$ cat src/rtl/instruction_fetch_unit.sv
// -----------------------------------------------------------------------------
// instruction_fetch_unit
//   Owns the program counter and the IF/ID pipeline register. The current pc is
//   presented on imem_addr; the combinational word returned on imem_instr is
//   captured into IF/ID together with pc and pc+PC_STEP on an advancing edge.
//   Handles stall, flush, branch redirect and out-of-range fetch faults.
//
// Ports
//   clk            : rising-edge clock
//   rst_n          : synchronous active-low reset
//   stall          : hold pc and IF/ID
//   flush          : squash IF/ID (valid cleared, other fields held)
//   branch_taken   : redirect pc to branch_target (word aligned)
//   branch_target  : byte address of the redirect
//   imem_addr      : byte address to instruction memory (= pc)
//   imem_instr     : instruction word returned for imem_addr
//   if_id_valid    : IF/ID holds a live instruction
//   if_id_pc       : pc of the held instruction
//   if_id_pc_plus4 : if_id_pc + PC_STEP
//   if_id_instr    : held instruction word
//   fetch_fault    : pc out of range, fetch suspended
//   misalign       : sticky flag, some branch_target had [1:0] != 0
//   fetch_count    : number of instructions issued into IF/ID
// -----------------------------------------------------------------------------
module instruction_fetch_unit #(
  parameter logic [31:0] RESET_PC   = 32'h0000_0000,
  parameter int unsigned PC_STEP    = 4,
  parameter int unsigned IMEM_WORDS = 1280
) (
  input  logic        clk,
  input  logic        rst_n,
  input  logic        stall,
  input  logic        flush,
  input  logic        branch_taken,
  input  logic [31:0] branch_target,
  output logic [31:0] imem_addr,
  input  logic [31:0] imem_instr,
  output logic        if_id_valid,
  output logic [31:0] if_id_pc,
  output logic [31:0] if_id_pc_plus4,
  output logic [31:0] if_id_instr,
  output logic        fetch_fault,
  output logic        misalign,
  output logic [31:0] fetch_count
);

  localparam logic [31:0] PC_LIMIT = 32'(IMEM_WORDS * 4);
  localparam logic [31:0] STEP     = 32'(PC_STEP);

  typedef enum logic [1:0] {
    S_BOOT  = 2'b00,
    S_RUN   = 2'b01,
    S_FAULT = 2'b10
  } state_t;

  state_t      state_r;
  logic [31:0] pc_r;

  logic [31:0] pc_next_seq_s;
  logic [31:0] target_aligned_s;
  logic        target_misaligned_s;
  logic        target_in_range_s;
  logic        pc_in_range_s;

  // Derived address terms for the current pc and the redirect target.
  always_comb begin
    pc_next_seq_s       = pc_r + STEP;
    target_aligned_s    = {branch_target[31:2], 2'b00};
    target_misaligned_s = (branch_target[1:0] != 2'b00);
    target_in_range_s   = (target_aligned_s < PC_LIMIT);
    pc_in_range_s       = (pc_r < PC_LIMIT);
  end

  assign imem_addr   = pc_r;
  assign fetch_fault = (state_r == S_FAULT);

  // Fetch sequencer: pc, IF/ID register, status flags and issue counter.
  always_ff @(posedge clk) begin
    if (!rst_n) begin
      state_r        <= S_BOOT;
      pc_r           <= RESET_PC;
      if_id_valid    <= 1'b0;
      if_id_pc       <= 32'h0000_0000;
      if_id_pc_plus4 <= 32'h0000_0000;
      if_id_instr    <= 32'h0000_0000;
      misalign       <= 1'b0;
      fetch_count    <= 32'h0000_0000;
    end else begin
      case (state_r)
        S_BOOT: begin
          // One bubble cycle so memory sees RESET_PC before the first capture.
          state_r <= S_RUN;
        end
        S_RUN: begin
          if (branch_taken) begin
            pc_r        <= target_aligned_s;
            if_id_valid <= 1'b0;
            misalign    <= misalign | target_misaligned_s;
          end else if (flush) begin
            if_id_valid <= 1'b0;
          end else if (stall) begin
            if_id_valid <= if_id_valid;
          end else if (!pc_in_range_s) begin
            // The pc being fetched is illegal: suspend without capturing.
            state_r     <= S_FAULT;
            if_id_valid <= 1'b0;
          end else begin
            if_id_valid    <= 1'b1;
            if_id_pc       <= pc_r;
            if_id_pc_plus4 <= pc_next_seq_s;
            if_id_instr    <= imem_instr;
            pc_r           <= pc_next_seq_s;
            fetch_count    <= fetch_count + 32'd1;
          end
        end
        S_FAULT: begin
          if (branch_taken) begin
            misalign <= misalign | target_misaligned_s;
            // Only a legal target restarts fetching; otherwise stay parked.
            if (target_in_range_s) begin
              pc_r    <= target_aligned_s;
              state_r <= S_RUN;
            end else begin
              pc_r    <= pc_r;
            end
          end else begin
            pc_r <= pc_r;
          end
        end
        default: begin
          state_r     <= S_BOOT;
          if_id_valid <= 1'b0;
        end
      endcase
    end
  end

endmodule

$ cat config.mk
export PLATFORM = ihp-sg13g2
export DESIGN_NAME = instruction_fetch_unit
export DESIGN_NICKNAME = d
export VERILOG_FILES = /design/src/rtl/instruction_fetch_unit.sv
export SDC_FILE = /design/constraint.sdc
export NUM_CORES = 1
export LEC_CHECK = 0
export ABC_AREA = 1
export BUFFER_PORTS_ARGS = -buffer_cell sg13g2_buf_4
export CAP_MARGIN = 20
export CORE_ASPECT_RATIO = 0.7
export CORE_UTILIZATION = 54
export DETAILED_ROUTE_END_ITERATION = 12
export GPL_ROUTABILITY_DRIVEN = 0
export PLACE_DENSITY_LB_ADDON = 0.3
export SETUP_SLACK_MARGIN = 0.15
export SYNTH_ARGS = -nofsm -noshare
export SYNTH_HDL_FRONTEND = slang
export SYNTH_SLANG_ARGS = --single-unit
$ cat constraint.sdc
create_clock -name clk -period 4.3 [get_ports clk]
set_clock_uncertainty 0.2 [all_clocks]
set_input_delay 1.29 -clock clk [delete_from_list [all_inputs] [get_ports clk]]
set_output_delay 1.29 -clock clk [all_outputs]
set_load 0.02 [all_outputs]
# After elaboration in Yosys (flattened, before gate mapping)
# Cells that the tools add are included.
# Widths: inputs -> output; s select.
# totals
regBits,164
in_bits,69
wordCells,58
# classes
n_addsub,2
n_lt_le_gt_ge,2
eq_ne,12
n_mux,19
n_bitwise,5
reduce_logical,10
# ops
operator,n
$mux 32,6
$lt 32x13->1 const B,2
$pmux 32 s2,1
$add 32x1->32 const B,1
$add 32x3->32 const B,1
$mux 2,6
$reduce_and 6->1,2
$ne 2x2->1 const B,5
$ne 3x3->1 const B,3
$pmux 2 s3,1
$reduce_and 5->1,1
$mux 1,4
$ne 4x4->1 const B,1
$not 1->1,4
$reduce_and 2->1,2
$reduce_bool 2->1,2
$reduce_or 2->1,2
$eq 2x1->1 const B,1
$eq 2x2->1 const B,1
$logic_not 2->1,1
$ne 2x1->1 const B,1
$pmux 1 s2,1
$or 1x1->1,1

# Logic depth before layout (Yosys ltp)
# depth
ltp_word,6
mapped_depth,20
mapped_depth_nobuf,20

# Worst setup path after synthesis
# Ideal clock, no wire load.
# synth_path
path_type,in2reg
from,input port flush
to,register fetch_count[26]
setup_ns,0.130
arrival_ns,2.444
required_time_ns,3.970
slack_ns,1.527
cell_stages,13
path_buffers,0
cell_sequence,nor2_1 > nand3_1 > inv_1 > nand2_1 > nor2b_2 > nand4_1 > nor2_1 > nand2_1 > nor2_1 > inv_1 > nor2_1 > nor2_1 > nor3_1
# synth_via
elab_chain_len,2
# synth_rtl
item,line,source
from (decl),33,"input logic flush,"
$not 1->1 (no source line),--,
$reduce_and 5->1 (no source line),--,
to (signal assigned),113,fetch_count <= fetch_count + 32'd1;
to (decl),44,output logic [31:0] fetch_count
# No other way between the ends.
# A chain may end at the register's enable or synchronous reset.

# Worst setup path after layout
# layout_path
from,register pc_r[2] (netlist: imem_addr[2])
to,register pc_r[31] (netlist: imem_addr[31])
# layout_via
elab_chain_len,6
# layout_rtl
item,line,source
from (decl),57,logic [31:0] pc_r;
from (signal assigned),96,pc_r <= target_aligned_s;
from (signal assigned),112,pc_r <= pc_next_seq_s;
from (signal assigned),121,pc_r <= target_aligned_s;
$add 32x3->32,67,pc_next_seq_s = pc_r + STEP;
$mux 32,103,end else if (!pc_in_range_s) begin
$mux 32,101,end else if (stall) begin
$mux 32,99,end else if (flush) begin
$mux 32,95,if (branch_taken) begin
$pmux 32 s2,89,case (state_r)
# Several ways; a longest one is shown, not always the timed one. The select of a mux whose other input is x is not followed.

==> results.tsv <==
metric	value	unit
status	complete, but fails checks	
violations	max-fanout violations	
hold_class	reg2reg	
overflow	0	
avgRoutedWirePerCell	25.4	µm
power_density	215	nW/µm²
tap_cells	0	
cts_buffers	49	
path_max_fanout	8	
drv_cap	0	
timing.final.crit_share	0.724	
syn2layout_area_growth	43.5	%
synth_area_leaders	dfrbpq_1 57%, a21oi_1 6.8%, o21ai_1 5.7%	
relSlewSlack	0.864	
tightest_slew	340	ps
routed_wl	32500	µm
critPathRequiredTime	4330	ps
ant_nets	0	
ys_types	34	
clkSinkCount	158	
cts_tree	built	
die_area	37800	µm²
fanout_violations	1	
cts_buffer_depth	3	
top_usage_layer	Metal2	
cts_resized	0	
syn_inst	832	
irDropWorstVdd	0.00474	V
wl_metal3	14300	µm
htree_levels	5	
cts_setup_buffers	0	
clock_latency	370	ps
startpoint_type	flop	
io_buffers	225	
io_pins	232	
finalNonFillerCells	1279	
rsz0062_at_grt	no	
fillers	961	
critPathCaptureType	flop	
vias_per_cell	5.42	
grt_util_metal3	0.179	
grtUsagemetal4	0.000702	
grt_use_metal2	0.290	
grt_pass1_wl	50000	µm
die_h	168	µm
core	24400	µm²
yosys_warnings	1	
drt_iter0_drc	419	
worstPathArrival	3150	ps
synth_area	13600	µm²
grt_max_degree	17	
fmax	0.321	GHz
slew_viol_final	0	
fin_nets	1348	
first_pass_iters	4	
drive_gt1_frac	0.224	
yosysTopAreaCellShare	0.567	
antenna_cells	0	
grt_usage	0.114	
ctsRootBufferMaster	buf_8	
ys_ff_latch	158	
crit_type	reg2reg	
start_util	0.560	
synth_top_cell_by_area	dfrbpq_1	
antenna_found_initial	0	
leakagePower	464	nW
wl_metal4	849	µm
place_hpwl	25500	µm
post-route-drc-count	0	
postSynthAreaPerCell	16.4	µm²
grt_pass1_vias	7104	
setup_tns	0	ps
die_w	225	µm
num_rows	34	
hold_violations	0	
route.layer.metal2.wl	17400	µm
seq_area_frac_synth	0.567	
clk_pin_slew	30	ps
setup_viol	0	
route.vias.total	6935	
min_period	3110	ps
hold_buffers	0	
place_inst	1228	
## state kept, by name, indices dropped and copies added (netlist names)
register and count:
if_id_pc 30, if_id_valid 1, if_id_pc_plus4 30, fetch_count 32
state_r 2, if_id_instr 32, imem_addr 30, misalign 1
## layout make-up
cell class	count	area, µm²	area share
inverter	112	617	0.0315
clock inverter	2	10.9	0.000556
multi-input combinational	504	4780	0.244
timing repair buffer	290	3740	0.191
tie	164	1190	0.0608
clock buffer	49	1500	0.0768
sequential	158	7740	0.395
## cells in the final DEF, fill, tap and decap left out, types with 16 or more instances in the layout
| cell | netlist | routed |
|---|---|---|
| a21oi_1 | 102 | 102 |
| and3_1 | 43 | 43 |
| buf_1 | 47 | 65 |
| buf_16 | 0 | 16 |
| buf_4 | 6 | 225 |
| buf_8 | 2 | 33 |
| dfrbpq_1 | 158 | 158 |
| inv_1 | 110 | 112 |
| nand2_1 | 76 | 76 |
| nand3_1 | 24 | 24 |
| nor2_1 | 49 | 49 |
| nor3_1 | 32 | 32 |
| nor4_1 | 18 | 18 |
| o21ai_1 | 85 | 85 |
| tiehi | 1 | 158 |
## stage by stage
step / hold slack (ps) / total power, W / setup slack (ps) / area (µm²) / util
5_1_grt: 90.3 / 0.00434 / 870 / 19600 / 0.804
3_5_place_dp: 77.9 / 0.00262 / 834 / 18100 / 0.741
3_3_place_gp: 75.7 / 0.00261 / 969 / 18100 / 0.741
2_1_floorplan: 73.8 / 0.00242 / 1530 / 14800 / -
6_report: 82.2 / 0.00421 / 1190 / 19600 / 0.804
4_1_cts: 86.3 / 0.00421 / 1220 / 19600 / 0.804
## cells by family (layout without fill, tap and decap cells)
family / after synthesis / after routing / synth area share
xor+xnor: 17 / 17 / 0.0181
compound gates: 205 / 205 / 0.142
other cells: 2 / 164 / 0.00106
flops: 158 / 158 / 0.567
mux: 1 / 1 / 0.00133
simple gates: 281 / 281 / 0.189
buf+inv: 168 / 453 / 0.0811
## metal layers
| layer | part of all wire | up-vias |
|---|---|---|
| Metal1 | - | 3628 |
| Metal2 | 0.53 | 3128 |
| Metal3 | 0.44 | 175 |
| Metal4 | 0.026 | 4 |
| Metal5 | 0.00080 | - |
## critical path: stages, from the launching register on
cell	delay, ps
dfrbpq_1	270
nand2_2	120
nor3_2	170
nand4_1	320
nor3_2	220
nand4_1	160
nor3_2	160
nand4_1	270
nor3_2	180
nand3_1	290
nor3_2	280
nand2_1	100
nand2_1	50
nand3_1	90
nand2_2	50
a21oi_2	60
## worst paths after layout
check | start | cells after the start | slack [ps] | end
max | imem_addr[2] | 15 | 1190 | imem_addr[31]
min | if_id_pc_plus4[21] | 1 | 80 | if_id_pc_plus4[21]
max reg2reg | imem_addr[2] | 15 | 1190 | imem_addr[31]
min reg2reg | if_id_pc_plus4[21] | 1 | 80 | if_id_pc_plus4[21]
## cell usage after synthesis, drive strengths merged
| cell type | n |
|---|---|
| a21o | 12 |
| a21oi | 105 |
| a221oi | 2 |
| a22oi | 1 |
| and2 | 5 |
| and3 | 43 |
| and4 | 1 |
| buf | 55 |
| dfrbpq | 158 |
| dlygate4sd2 | 1 |
| inv | 112 |
| mux2 | 1 |
| nand2 | 78 |
| nand2b | 8 |
| nand3 | 24 |
| nand4 | 11 |
| nor2 | 49 |
| nor2b | 6 |
| nor3 | 37 |
| nor4 | 18 |
| o21ai | 85 |
| or4 | 1 |
| tiehi | 1 |
| tielo | 1 |
| xnor2 | 14 |
| xor2 | 3 |
## report_power, final
part | switching (W) | internal [W] | total, W
sequential | 0.0000625 | 0.00210 | 0.00216
combinational | 0.000269 | 0.000192 | 0.000461
clock | 0.000489 | 0.00110 | 0.00159
No activity file was read; power rests on OpenSTA's default activity.
